===== src/rtl/bram_port_arbiter.sv =====
// -----------------------------------------------------------------------------
// bram_port_arbiter
//
// Lets two requesters share the single port of a BRAM wrapper. m0 is the
// front-panel read/write state machine and m1 is a bulk loader or debug master.
// Accesses are serialised with round-robin arbitration and a req/ack handshake.
// The arbiter drives the wrapper's active-low enable and byte write enables,
// waits out the read latency, and returns registered read data to the
// requester that was granted.
//
// Parameters
//   ADDR_W : requester word-address width (zero-extended to 32 bits, <= 32)
//   RD_LAT : BRAM read latency, enable cycle to valid dout (1..4)
//
// Ports
//   clk, reset                  clock, asynchronous active-high reset
//   mN_req/we/be/addr/wdata     requester N command (sampled only at grant)
//   mN_ack                      one-cycle completion pulse for requester N
//   mN_rdata                    read data, held until N's next read completes
//   bram_addr/din/we/en         to the wrapper (en is active low)
//   bram_dout                   from the wrapper
//   busy                        high whenever the arbiter is not IDLE
//   owner                       index of the current or last granted requester
// -----------------------------------------------------------------------------
module bram_port_arbiter #(
  parameter int ADDR_W = 32,
  parameter int RD_LAT = 1
) (
  input  logic              clk,
  input  logic              reset,

  input  logic              m0_req,
  input  logic              m0_we,
  input  logic [3:0]        m0_be,
  input  logic [ADDR_W-1:0] m0_addr,
  input  logic [31:0]       m0_wdata,
  output logic              m0_ack,
  output logic [31:0]       m0_rdata,

  input  logic              m1_req,
  input  logic              m1_we,
  input  logic [3:0]        m1_be,
  input  logic [ADDR_W-1:0] m1_addr,
  input  logic [31:0]       m1_wdata,
  output logic              m1_ack,
  output logic [31:0]       m1_rdata,

  output logic [31:0]       bram_addr,
  output logic [31:0]       bram_din,
  input  logic [31:0]       bram_dout,
  output logic              bram_en,
  output logic [3:0]        bram_we,

  output logic              busy,
  output logic              owner
);

  typedef enum logic [1:0] {
    IDLE  = 2'd0,
    ISSUE = 2'd1,
    WAIT  = 2'd2,
    ACK   = 2'd3
  } state_t;

  state_t      state, state_nxt;

  // Command register: everything the access needs, captured at grant so the
  // requester may change its inputs freely afterwards.
  logic        cmd_we;
  logic [3:0]  cmd_be;
  logic [31:0] cmd_addr;
  logic [31:0] cmd_wdata;

  logic        owner_q;
  logic [1:0]  wait_cnt;

  logic        grant_valid;
  logic        grant_idx;

  // ---------------------------------------------------------------------------
  // Next-state and grant decision
  // ---------------------------------------------------------------------------
  always_comb begin
    // NOTE: every output of this block gets a default first so no path can
    // leave a value unassigned and infer a latch.
    state_nxt   = state;
    grant_valid = 1'b0;
    grant_idx   = 1'b0;

    unique case (state)
      IDLE: begin
        if (m0_req || m1_req) begin
          grant_valid = 1'b1;
          // Contention goes to whoever did not have the last grant; otherwise
          // the single requester present wins (m1_req alone selects 1).
          grant_idx   = (m0_req && m1_req) ? ~owner_q : m1_req;
          state_nxt   = ISSUE;
        end
      end
      ISSUE:   state_nxt = cmd_we ? ACK : WAIT;
      WAIT:    if (wait_cnt == 2'd0) state_nxt = ACK;
      ACK:     state_nxt = IDLE;
      default: state_nxt = IDLE;
    endcase
  end

  // ---------------------------------------------------------------------------
  // State, command register, wait counter and read-data capture
  // ---------------------------------------------------------------------------
  always_ff @(posedge clk or posedge reset) begin
    if (reset) begin
      state     <= IDLE;
      owner_q   <= 1'b1;  // so m0 wins the first contention
      wait_cnt  <= 2'd0;
      cmd_we    <= 1'b0;
      cmd_be    <= 4'h0;
      cmd_addr  <= 32'h0;
      cmd_wdata <= 32'h0;
      m0_rdata  <= 32'h0;
      m1_rdata  <= 32'h0;
    end else begin
      // NOTE: state registers use non-blocking assignments so every flop
      // samples the pre-edge values regardless of statement order.
      state <= state_nxt;

      if (grant_valid) begin
        owner_q   <= grant_idx;
        cmd_we    <= grant_idx ? m1_we    : m0_we;
        cmd_be    <= grant_idx ? m1_be    : m0_be;
        cmd_addr  <= grant_idx ? 32'(m1_addr) : 32'(m0_addr);
        cmd_wdata <= grant_idx ? m1_wdata : m0_wdata;
      end

      // The counter is loaded with RD_LAT-1 so WAIT lasts exactly RD_LAT cycles.
      if (state == ISSUE && !cmd_we) begin
        wait_cnt <= 2'(RD_LAT - 1);
      end else if (state == WAIT && wait_cnt != 2'd0) begin
        wait_cnt <= wait_cnt - 2'd1;
      end

      if (state == WAIT && wait_cnt == 2'd0) begin
        if (owner_q) m1_rdata <= bram_dout;
        else         m0_rdata <= bram_dout;
      end
    end
  end

  // ---------------------------------------------------------------------------
  // Outputs decoded from state. The wrapper is only enabled during ISSUE;
  // address and data come straight from the command register, which only
  // changes at grant, so they hold their last values everywhere else.
  // ---------------------------------------------------------------------------
  assign bram_addr = cmd_addr;
  assign bram_din  = cmd_wdata;
  assign bram_en   = (state != ISSUE);
  assign bram_we   = (state == ISSUE && cmd_we) ? cmd_be : 4'h0;

  assign m0_ack    = (state == ACK) && !owner_q;
  assign m1_ack    = (state == ACK) &&  owner_q;

  assign busy      = (state != IDLE);
  assign owner     = owner_q;

endmodule


===== config.mk =====
export PLATFORM = asap7
export DESIGN_NAME = bram_port_arbiter
export DESIGN_NICKNAME = d
export VERILOG_FILES = /design/src/rtl/bram_port_arbiter.sv
export SDC_FILE = /design/constraint.sdc
export NUM_CORES = 1
export LEC_CHECK = 0
export ABC_AREA = 1
export BUFFER_PORTS_ARGS = -buffer_cell BUFx2_ASAP7_75t_R
export CORE_AREA = 1 1 21.4 21.6
export CORNER = TC
export CTS_CLUSTER_SIZE = 14
export DETAILED_ROUTE_END_ITERATION = 10
export DIE_AREA = 0 0 22.4 22.6
export PLACE_DENSITY = 0.57
export SLEW_MARGIN = 10
export SYNTH_ARGS = -nofsm -noshare
export SYNTH_HDL_FRONTEND = slang
export SYNTH_SLANG_ARGS = --single-unit

===== constraint.sdc =====
# times in ps, capacitances in fF
create_clock -name clk -period 905 [get_ports clk]
set_input_delay 181 -clock clk [delete_from_list [all_inputs] [get_ports clk]]
set_output_delay 181 -clock clk [all_outputs]
set_load 1 [all_outputs]

==> results of run 1 <==
how the worst max path moves through the flow:
stage	start	endpoint	slack (ps)
2_1_floorplan	reset	owner	199
3_3_place_gp	m1_req	bram_addr[17]	336
3_5_place_dp	m1_req	bram_din[28]	331
4_1_cts	state[1]	bram_we[1]	416
5_1_grt	m1_req	bram_addr[12]	362
6_report	m1_req	bram_din[28]	371
sequential cells by signal, indices dropped and copies added (netlist names):
| name | cells |
|---|---|
| bram_addr | 32 |
| bram_din | 32 |
| m0_rdata | 32 |
| m1_rdata | 32 |
| cmd_be | 4 |
| state | 2 |
| wait_cnt | 2 |
| cmd_we | 1 |
| owner | 1 |
final cells by class:
class | instances | share of cell area [%]
sequential | 138 | 33.2
timing repair buffer | 320 | 15.1
tap | 152 | 2.82
multi-input combinational | 501 | 35.1
clock buffer | 20 | 2.49
inverter | 238 | 6.67
tie | 138 | 3.83
clock inverter | 12 | 0.815
power groups by stage:
stage,sequential [mW],clock (mW),combinational [mW]
2_1_floorplan,0.340,0,0.466
3_3_place_gp,0.343,0,0.606
3_5_place_dp,0.344,0,0.608
4_1_cts,0.339,0.181,0.611
5_1_grt,0.343,0.187,0.642
6_report,0.339,0.176,0.601
cells by family (layout without fill, tap and decap cells):
family	count (synthesis)	after routing	synth area share, %
simple gates	294	294	25.3
buf+inv	297	590	12.4
flops	138	138	42.6
other cells	1	138	0.0356
compound gates	207	207	19.7
critical path: stages:
cell	delay, ps
BUFx2	19
NOR2x1	18
NOR2x1	16
BUFx6f	38
INVx3	110
BUFx3	96
NAND2x1	26
OAI21x1	13
metrics by stage:
step	total power [mW]	instances	instance area, um2
final	1.12	1519	157
after CTS	1.13	1519	157
after detailed placement	0.952	1487	152
after global routing	1.17	1519	157
after floorplan	0.805	1074	129
after global placement	0.949	1487	152
layer usage:
metal / part of all wire, % / wire length [um]
M5: 4.9 / 149
M4: 12 / 372
M2: 39 / 1190
M3: 43 / 1310
M6: 0 / 0
M7: 0 / 0
layout by cell type (no fill, tap or decap):
| cell | Yosys | final |
|---|---|---|
| BUFx4 | 2 | 1 |
| TIEHIx1 | 1 | 138 |
| AND2x2 | 1 | 1 |
| NAND2x1 | 202 | 202 |
| AND3x1 | 2 | 2 |
| INVx1 | 237 | 235 |
| NOR2x2 | 1 | 1 |
| INVx2 | 1 | 1 |
| INVx4 | 0 | 5 |
| OR3x1 | 2 | 2 |
| INVx3 | 0 | 5 |
| NOR2x1 | 9 | 9 |
| CKINVDCx5p33 | 0 | 1 |
| OR2x2 | 4 | 4 |
| AOI21x1 | 1 | 1 |
| AO21x1 | 1 | 1 |
| NOR3x1 | 69 | 69 |
| BUFx2 | 28 | 310 |
| INVx6 | 0 | 1 |
| DFFASRHQNx1 | 138 | 138 |
| BUFx8 | 0 | 2 |
| AOI211x1 | 1 | 1 |
| BUFx3 | 28 | 6 |
| INVx5 | 0 | 2 |
| OAI21x1 | 203 | 203 |
| NAND2x2 | 4 | 4 |
| BUFx6f | 0 | 4 |
| BUFx10 | 0 | 17 |
| OAI22x1 | 1 | 1 |
==> out/results.ini, run 1 <==
[worst_setup_path]
ff2ff_path_depth=7
crit-reg2reg-launch=state[1]
endpoint_kind=register
r2r_slack_ps=392
cp-start-kind=input pin
crit_required_ps=965
cp_max_fo=75
setup.worst_path.class=in -> reg
r2r-end=bram_din[28]
arrival_ps=594

[placed_design]
io_buffers=310
dp_hpwl_um=2240
place_ws_ps=331
routabilityCongestion=0.552

[power_and_ir_drop]
switchingPower_mw=0.489
clockPowerShare_pct=15.8
cellPowerDensity_nw_per_um2=7090
intPower_mw=0.627
leakage_nw=95.5
ir_worst_vdd_uv=1730
sequentialPowerShare_pct=30.3
p_sw_share_pct=43.8
combinationalPowerShare_pct=53.9

[sta]
fin_crit_ps=534
timing.final.crit_share_pct=59.0
rsz0062_at_grt=no
slew_headroom_pct=20.8
skew_ps=4.85
report.final.hold_viol_count=0
fmax_ghz=1.87
slew_viol_final=0
tightest_slew_ps=253
final-setup-viol-count=0
fin_hold_ws_ps=71.1
setup_tns_ps=0
setup_ws_ps=371

[synth]
synth_top_cell_area_share_pct=42.6
seq_area_frac_synth_pct=42.6
yosys_warnings=1
async_reset_ff_share_pct=100
netlist_instances=937
synthTopCellsByArea=DFFASRHQNx1 43%, OAI21x1 19%, NAND2x1 14%
synth_top_flop_cell=DFFASRHQNx1
syn-cell-area_um2=123
ys_types=22
synth_most_common_cell=INVx1
synth-seq-cells=138
synth.largest_area_cell=DFFASRHQNx1
syn_avg_cell_area_um2=0.131
yosys-top-cells-count=237 x INVx1, 203 x OAI21x1, 202 x NAND2x1

[worst_hold_path]
hold_start=m0_rdata[16]
whs_path_depth=3
hold_end=m0_rdata[16]
holdCritPathClass=reg -> reg

[cts]
cts_hold_buf=0
clk_pin_slew_worst_paths_ps=15
h-tree-depth=4
cts_resized=0
postCtsSetupBuffers=0
clockRootBuffer=BUFx4
cts.sinks=138
cts_buffer_depth=2
clk_latency_ps=86
cts_buffers=17
cts_tree=built

[grt]
grt_busiest_layer=M2
grt_util_m2_pct=16.6
grt_pass1_vias=8846
use_m4_pct=4.25
grt_pass1_wl_um=4750
grt_overflow_total=0
grt_use_total_pct=7.45
use_m3_pct=13.3
grt_max_degree=76

[floorplan]
placementRows=76
die_w_um=22.4
pin_count=311
start_util_pct=29.4
dieHeight_um=22.6
dieArea_um2=506
coreArea_um2=418

[detailed_routing]
viasPerCell=5.94
drt_iter0_drc=127
wl_um=3020
drc=0
wl_per_cell_um=1.99
antenna_left=0
vias=9029
dr.pass1.iters=4

[run_status]
run_status=complete, no violations

[cells_and_area]
drive_gt1_share_pct=26.7
antennaDiodeCount=0
fillerInstances=2113
multi_input_area_um2=55.2
regArea_um2=52.3
post-route-util_pct=37.7
area_delta_synth_final_pct=28.2
nNetsFinal=1528

[job]
max_cap_violations=0

(Power assumes the default switching activity.)
==> inputs of run 2 (changes only) <==
--- a/config.mk
+++ b/config.mk
@@ -12,7 +12,7 @@
 export CTS_CLUSTER_SIZE = 14
 export DETAILED_ROUTE_END_ITERATION = 10
 export DIE_AREA = 0 0 22.4 22.6
-export PLACE_DENSITY = 0.57
+export PLACE_DENSITY = 0.58
 export SLEW_MARGIN = 10
 export SYNTH_ARGS = -nofsm -noshare
 export SYNTH_HDL_FRONTEND = slang
==> constraint.sdc (replaced) <==
# times in ps, capacitances in fF
create_clock -name clk -period 440 [get_ports clk]
set_input_delay 88 -clock clk [delete_from_list [all_inputs] [get_ports clk]]
set_output_delay 88 -clock clk [all_outputs]
set_load 1 [all_outputs]
==> run 2 against run 1 <==
Net effect:
- register-to-register slack got worse by 290 ps
- die area did not move
- first-iteration DRC count increased by 5.5%
- critical path depth fell by 4
- sequential share of layout area down 0.50 points
- combinational power rose by 110%
- worst setup slack got worse by 310 ps
- utilization rose by 0.58 points
- clock skew is 0.71 ps higher
- critical path type is now reg -> out
- largest cell class unchanged
- highest routed layer unchanged
==> out/results.ini, run 2 (synthesized netlist as in run 1, its figures left out) <==
[cells_and_area]
drive_gt1_share_pct=27.5  ; +0.85 points
stdcell_area_um2=160  ; +1.5%
regArea_um2=52.3  ; unchanged
nNetsFinal=1544  ; +1.0%
final_common_cell=BUFx2
area_delta_synth_final_pct=30.1
fillerInstances=2137  ; +1.1%
post-route-util_pct=38.3  ; +0.58 points
multi_input_area_um2=55.2  ; unchanged
antennaDiodeCount=0  ; unchanged
final_cell_mix=311 x BUFx2, 235 x INVx1, 203 x OAI21x1

[cts]
clk_latency_ps=87  ; about the same
cts_resized=0  ; unchanged
cts_hold_buf=0  ; unchanged
clockRootBuffer=BUFx4
cts.sinks=138  ; unchanged
clk_pin_slew_worst_paths_ps=16  ; about the same
cts_tree=built
h-tree-depth=4  ; unchanged
cts_buffer_depth=2  ; unchanged
postCtsSetupBuffers=0  ; unchanged
cts_buffers=17  ; unchanged

[power_and_ir_drop]
ir_worst_vdd_uv=6240  ; +260%
combinationalPowerShare_pct=54.0  ; about the same
clockPowerShare_pct=16.2  ; +0.4 points
switchingPower_mw=1.01  ; +110%
intPower_mw=1.32  ; +110%
p_total_mw=2.33  ; +110%
sequentialPowerShare_pct=29.9  ; -0.4 points
cellPowerDensity_nw_per_um2=14600  ; +110%
p_sw_share_pct=43.5  ; -0.34 points
leakage_nw=99.5  ; +4.2%

[floorplan]
dieHeight_um=22.6  ; unchanged
pin_count=311  ; unchanged
die_w_um=22.4  ; unchanged
dieArea_um2=506  ; unchanged
placementRows=76  ; unchanged
start_util_pct=29.4  ; unchanged
coreArea_um2=418  ; unchanged

[sta]
report.final.hold_viol_count=0  ; unchanged
timing.final.crit_share_pct=86.7
setup_tns_ps=0  ; unchanged
slew_headroom_pct=35.0  ; +14 points
fin_crit_ps=381
skew_ps=5.56  ; +0.710 ps
slew_viol_final=0  ; unchanged
tightest_slew_ps=208  ; -45.3 ps
fin_hold_ws_ps=23.8  ; -47.3 ps
fmax_ghz=2.62
rsz0062_at_grt=no
final-setup-viol-count=0  ; unchanged

[worst_hold_path]
holdCritPathClass=in -> reg

[worst_setup_path]
endpoint_kind=primary output
r2r_slack_ps=99  ; -293 ps
setup.worst_path.class=reg -> out
cpPeakStageDelay_ps=83  ; -28 ps
cp-start-kind=register
slowest_stage=DFFASRHQNx1
cp_max_fo=5  ; -93%
cp_cell_sequence=INVx2, OR3x1, NOR2x1, BUFx2
crit_required_ps=352  ; -613 ps
arrival_ps=293  ; -300 ps

[detailed_routing]
vias=9176  ; +1.6%
wl_per_cell_um=2.01  ; +0.89%
dr.pass1.iters=3  ; -1
viasPerCell=5.98  ; +0.57%
wl_um=3080  ; +2.0%
drc=0  ; unchanged
drt_iter0_drc=134  ; +5.5%
antenna_left=0  ; unchanged

[grt]
grt_pass1_vias=8934  ; +0.99%
grt_pass1_wl_um=4790  ; +0.91%
grt_max_degree=66  ; -13%
grt_use_total_pct=7.58  ; +0.13 points
grt_overflow_total=0  ; unchanged

[placed_design]
routabilityCongestion=0.556  ; +0.78%
dp_hpwl_um=2330  ; +4.1%
io_buffers=310  ; unchanged
placed_area_um2=154  ; +1.5%

[job]
max_cap_violations=0  ; unchanged

[run_status]
run_status=complete, no violations

## run 2: cell types whose count changed in the layout (fill, tap and decap cells not counted)
cell,before,now
INVx6,1,2
INVx3,5,3
BUFx8,2,1
BUFx6f,4,16
INVx5,2,3
BUFx10,17,20
BUFx3,6,9
BUFx2,310,311
INVx4,5,3
## run 2: routing by layer
layer | track usage (%) | up-vias | wire length, um
M7 | 0 | - | 0
M6 | 0 | 0 | 0
M5 | 2.71 | 0 | 140
M4 | 4.23 | 162 | 358
M3 | 14.0 | 513 | 1380
M2 | 16.5 | 4967 | 1200
M1 | - | 3534 | -
## run 2: cell type report
cell class,count,share of cell area (%)
multi-input cells,501,34.6
flip-flops and latches,138,32.7
repair buffers,336,16.2
inverters,238,6.57
tie cells,138,3.78
well taps,152,2.77
clock buffers,22,2.65
clock inverters,10,0.739
## run 2: final timing paths
| kind | startpoint | endpoint | depth (start not counted) |
|---|---|---|---|
| max | state[1] | bram_we[2] | 4 |
| min | bram_dout[21] | m1_rdata[21] | 3 |
| max reg2reg | state[1] | bram_addr[5] | 6 |
| min reg2reg | m0_rdata[8] | m0_rdata[8] | 3 |
| max in group asynchronous | reset | bram_addr[22] | 3 |
| min in group asynchronous | reset | bram_addr[17] | 2 |
## run 2: per-stage QoR
step / cells / worst slack (ps)
floorplan: 1074 / 88.5
global placement: 1503 / 102
detailed placement: 1503 / 109
CTS: 1535 / 49.7
global route: 1535 / 36.9
finish: 1535 / 58.6
## run 2: power groups by stage
stage	clock network [mW]	logic, mW	registers [mW]
after floorplan	0	0.958	0.697
after global placement	0	1.27	0.704
after detailed placement	0	1.27	0.706
after CTS	0.385	1.28	0.697
after global routing	0.398	1.34	0.705
final	0.376	1.26	0.696
## run 2: critical path: cells and delay by family (launching register included)
family | cells | cell delay, ps
buffers and inverters | 2 | 49
AND/OR/NAND/NOR | 2 | 72
flip-flops | 1 | 83
==> inputs of run 3 (changes only) <==
--- a/config.mk
+++ b/config.mk
@@ -9,6 +9,7 @@
 export BUFFER_PORTS_ARGS = -buffer_cell BUFx2_ASAP7_75t_R
 export CORE_AREA = 1 1 21.4 21.6
 export CORNER = TC
+export CTS_BUF_LIST = BUFx8_ASAP7_75t_R BUFx16f_ASAP7_75t_R
 export CTS_CLUSTER_SIZE = 14
 export DETAILED_ROUTE_END_ITERATION = 10
 export DIE_AREA = 0 0 22.4 22.6
==> run 3 against run 2 <==
Net effect:
- die area unchanged
- combinational power is essentially flat
- sequential share of layout area fell by 0.30 points
- flip-flop and latch count stayed put
- largest power group unchanged
- highest routed layer unchanged
==> out/results.ini, run 3 (synthesized netlist as in run 1, its figures left out) <==
[floorplan]
coreArea_um2=418  ; unchanged
placementRows=76  ; unchanged
pin_count=311  ; unchanged
start_util_pct=29.4  ; unchanged
dieHeight_um=22.6  ; unchanged
die_w_um=22.4  ; unchanged
dieArea_um2=506  ; unchanged

[run_status]
run_status=complete, no violations

[cells_and_area]
final_cell_mix=310 x BUFx2, 236 x INVx1, 203 x OAI21x1
antennaDiodeCount=0  ; unchanged
area_delta_synth_final_pct=31.3
fillerInstances=2127  ; -0.47%
post-route-util_pct=38.6  ; +0.35 points
final_common_cell=BUFx2
drive_gt1_share_pct=27.5  ; -0.072 points
nNetsFinal=1544  ; unchanged

[grt]
grt_overflow_total=0  ; unchanged
grt_pass1_wl_um=4800  ; about the same
grt_use_total_pct=7.56  ; -0.020 points
grt_max_degree=66  ; unchanged
grt_pass1_vias=8935  ; +0.011%

[worst_setup_path]
cp_max_fo=5  ; unchanged
endpoint_kind=primary output
crit_required_ps=352  ; about the same
arrival_ps=285  ; -9 ps
cp-start-kind=register
setup.worst_path.class=reg -> out

[worst_hold_path]
holdCritPathClass=in -> reg

[detailed_routing]
dr.pass1.iters=3  ; unchanged
viasPerCell=5.95  ; -0.45%
drc=0  ; unchanged
vias=9135  ; -0.45%
wl_per_cell_um=2.00  ; -0.19%
drt_iter0_drc=140  ; +4.5%
antenna_left=0  ; unchanged
wl_um=3070  ; -0.19%

[power_and_ir_drop]
intPower_mw=1.39  ; +5.3%
sequentialPowerShare_pct=28.8  ; -1.1 points
ir_worst_vdd_uv=6210  ; -0.45%
cellPowerDensity_nw_per_um2=15000  ; +2.9%
switchingPower_mw=1.03  ; +2.0%
p_sw_share_pct=42.7  ; -0.78 points
combinationalPowerShare_pct=51.9  ; -2.1 points
leakage_nw=102  ; +2.6%
clockPowerShare_pct=19.2  ; +3.0 points

[placed_design]
routabilityCongestion=0.556  ; unchanged
dp_hpwl_um=2330  ; unchanged
io_buffers=310  ; unchanged

[sta]
report.final.hold_viol_count=0  ; unchanged
final-setup-viol-count=0  ; unchanged
fmax_ghz=2.68  ; +2.4%
slew_headroom_pct=37.3  ; +2.4 points
rsz0062_at_grt=no
timing.final.crit_share_pct=84.7  ; -2.0 points
slew_viol_final=0  ; unchanged
skew_ps=5.67  ; +0.111 ps
tightest_slew_ps=201  ; -7.55 ps
fin_crit_ps=373  ; -8.84 ps
setup_tns_ps=0  ; unchanged

[cts]
clockRootBuffer=BUFx8
cts_buffer_depth=2  ; unchanged
cts_hold_buf=0  ; unchanged
h-tree-depth=4  ; unchanged
postCtsSetupBuffers=0  ; unchanged
cts_tree=built
clk_pin_slew_worst_paths_ps=14  ; -3 ps
clk_latency_ps=79  ; -8 ps
cts.sinks=138  ; unchanged
cts_buffers=17  ; unchanged
cts_resized=0  ; unchanged

[job]
max_cap_violations=0  ; unchanged

-- run 3: metrics by stage --
stage | power (mW) | worst slack, ps | area, um2 | hold WS [ps] | instances
after floorplan | 1.66 | 88.5 | 129 | 70.6 | 1074
after global placement | 1.97 | 102 | 154 | 71.4 | 1503
after detailed placement | 1.98 | 109 | 154 | 71.8 | 1503
after CTS | 2.45 | 60.4 | 161 | 27.6 | 1535
after global routing | 2.54 | 49.8 | 161 | 27.4 | 1535
final | 2.42 | 67.5 | 161 | 32.5 | 1535
-- run 3: power groups by stage --
| stage | Combinational (mW) | Clock (mW) | Sequential, mW |
|---|---|---|---|
| 2_1_floorplan | 0.958 | 0 | 0.697 |
| 3_3_place_gp | 1.27 | 0 | 0.704 |
| 3_5_place_dp | 1.27 | 0 | 0.706 |
| 4_1_cts | 1.28 | 0.473 | 0.699 |
| 5_1_grt | 1.34 | 0.488 | 0.706 |
| 6_report | 1.26 | 0.465 | 0.697 |
-- run 3: critical path, stage by stage (launching register included) --
cell and delay [ps]:
DFFASRHQNx1 82, INVx2 25, OR3x1 55, NOR2x1 17, BUFx2 24
-- run 3: area by class of cell --
cell class / count / area, um2 / share of cell area, %
inverter: 238 / 10.5 / 6.51
clock inverter: 14 / 1.40 / 0.868
tap: 152 / 4.43 / 2.75
timing repair buffer: 336 / 25.9 / 16.1
sequential: 138 / 52.3 / 32.4
clock buffer: 18 / 5.48 / 3.40
multi-input combinational: 501 / 55.2 / 34.2
tie: 138 / 6.04 / 3.74
-- run 3: final timing paths --
| kind | startpoint | end | slack [ps] | cells after the start |
|---|---|---|---|---|
| setup / recovery | state[1] | bram_we[2] | 67 | 4 |
| hold / removal | bram_dout[29] | m1_rdata[29] | 32 | 3 |
| setup reg to reg | state[1] | bram_addr[5] | 98 | 6 |
| hold reg to reg | m0_rdata[8] | m0_rdata[8] | 71 | 3 |
| max in group asynchronous | reset | bram_addr[22] | 289 | 3 |
| min in group asynchronous | reset | bram_addr[17] | 33 | 2 |
-- run 3: routing by layer --
metal  GRT usage (%)  vias up  routed length, um
M5              2.39        0                133
M6                 0        0                  0
M3              14.0      532               1380
M2              16.6     4914               1190
M7                 0        -                  0
M4              4.39      155                369
M1                 -     3534                  -
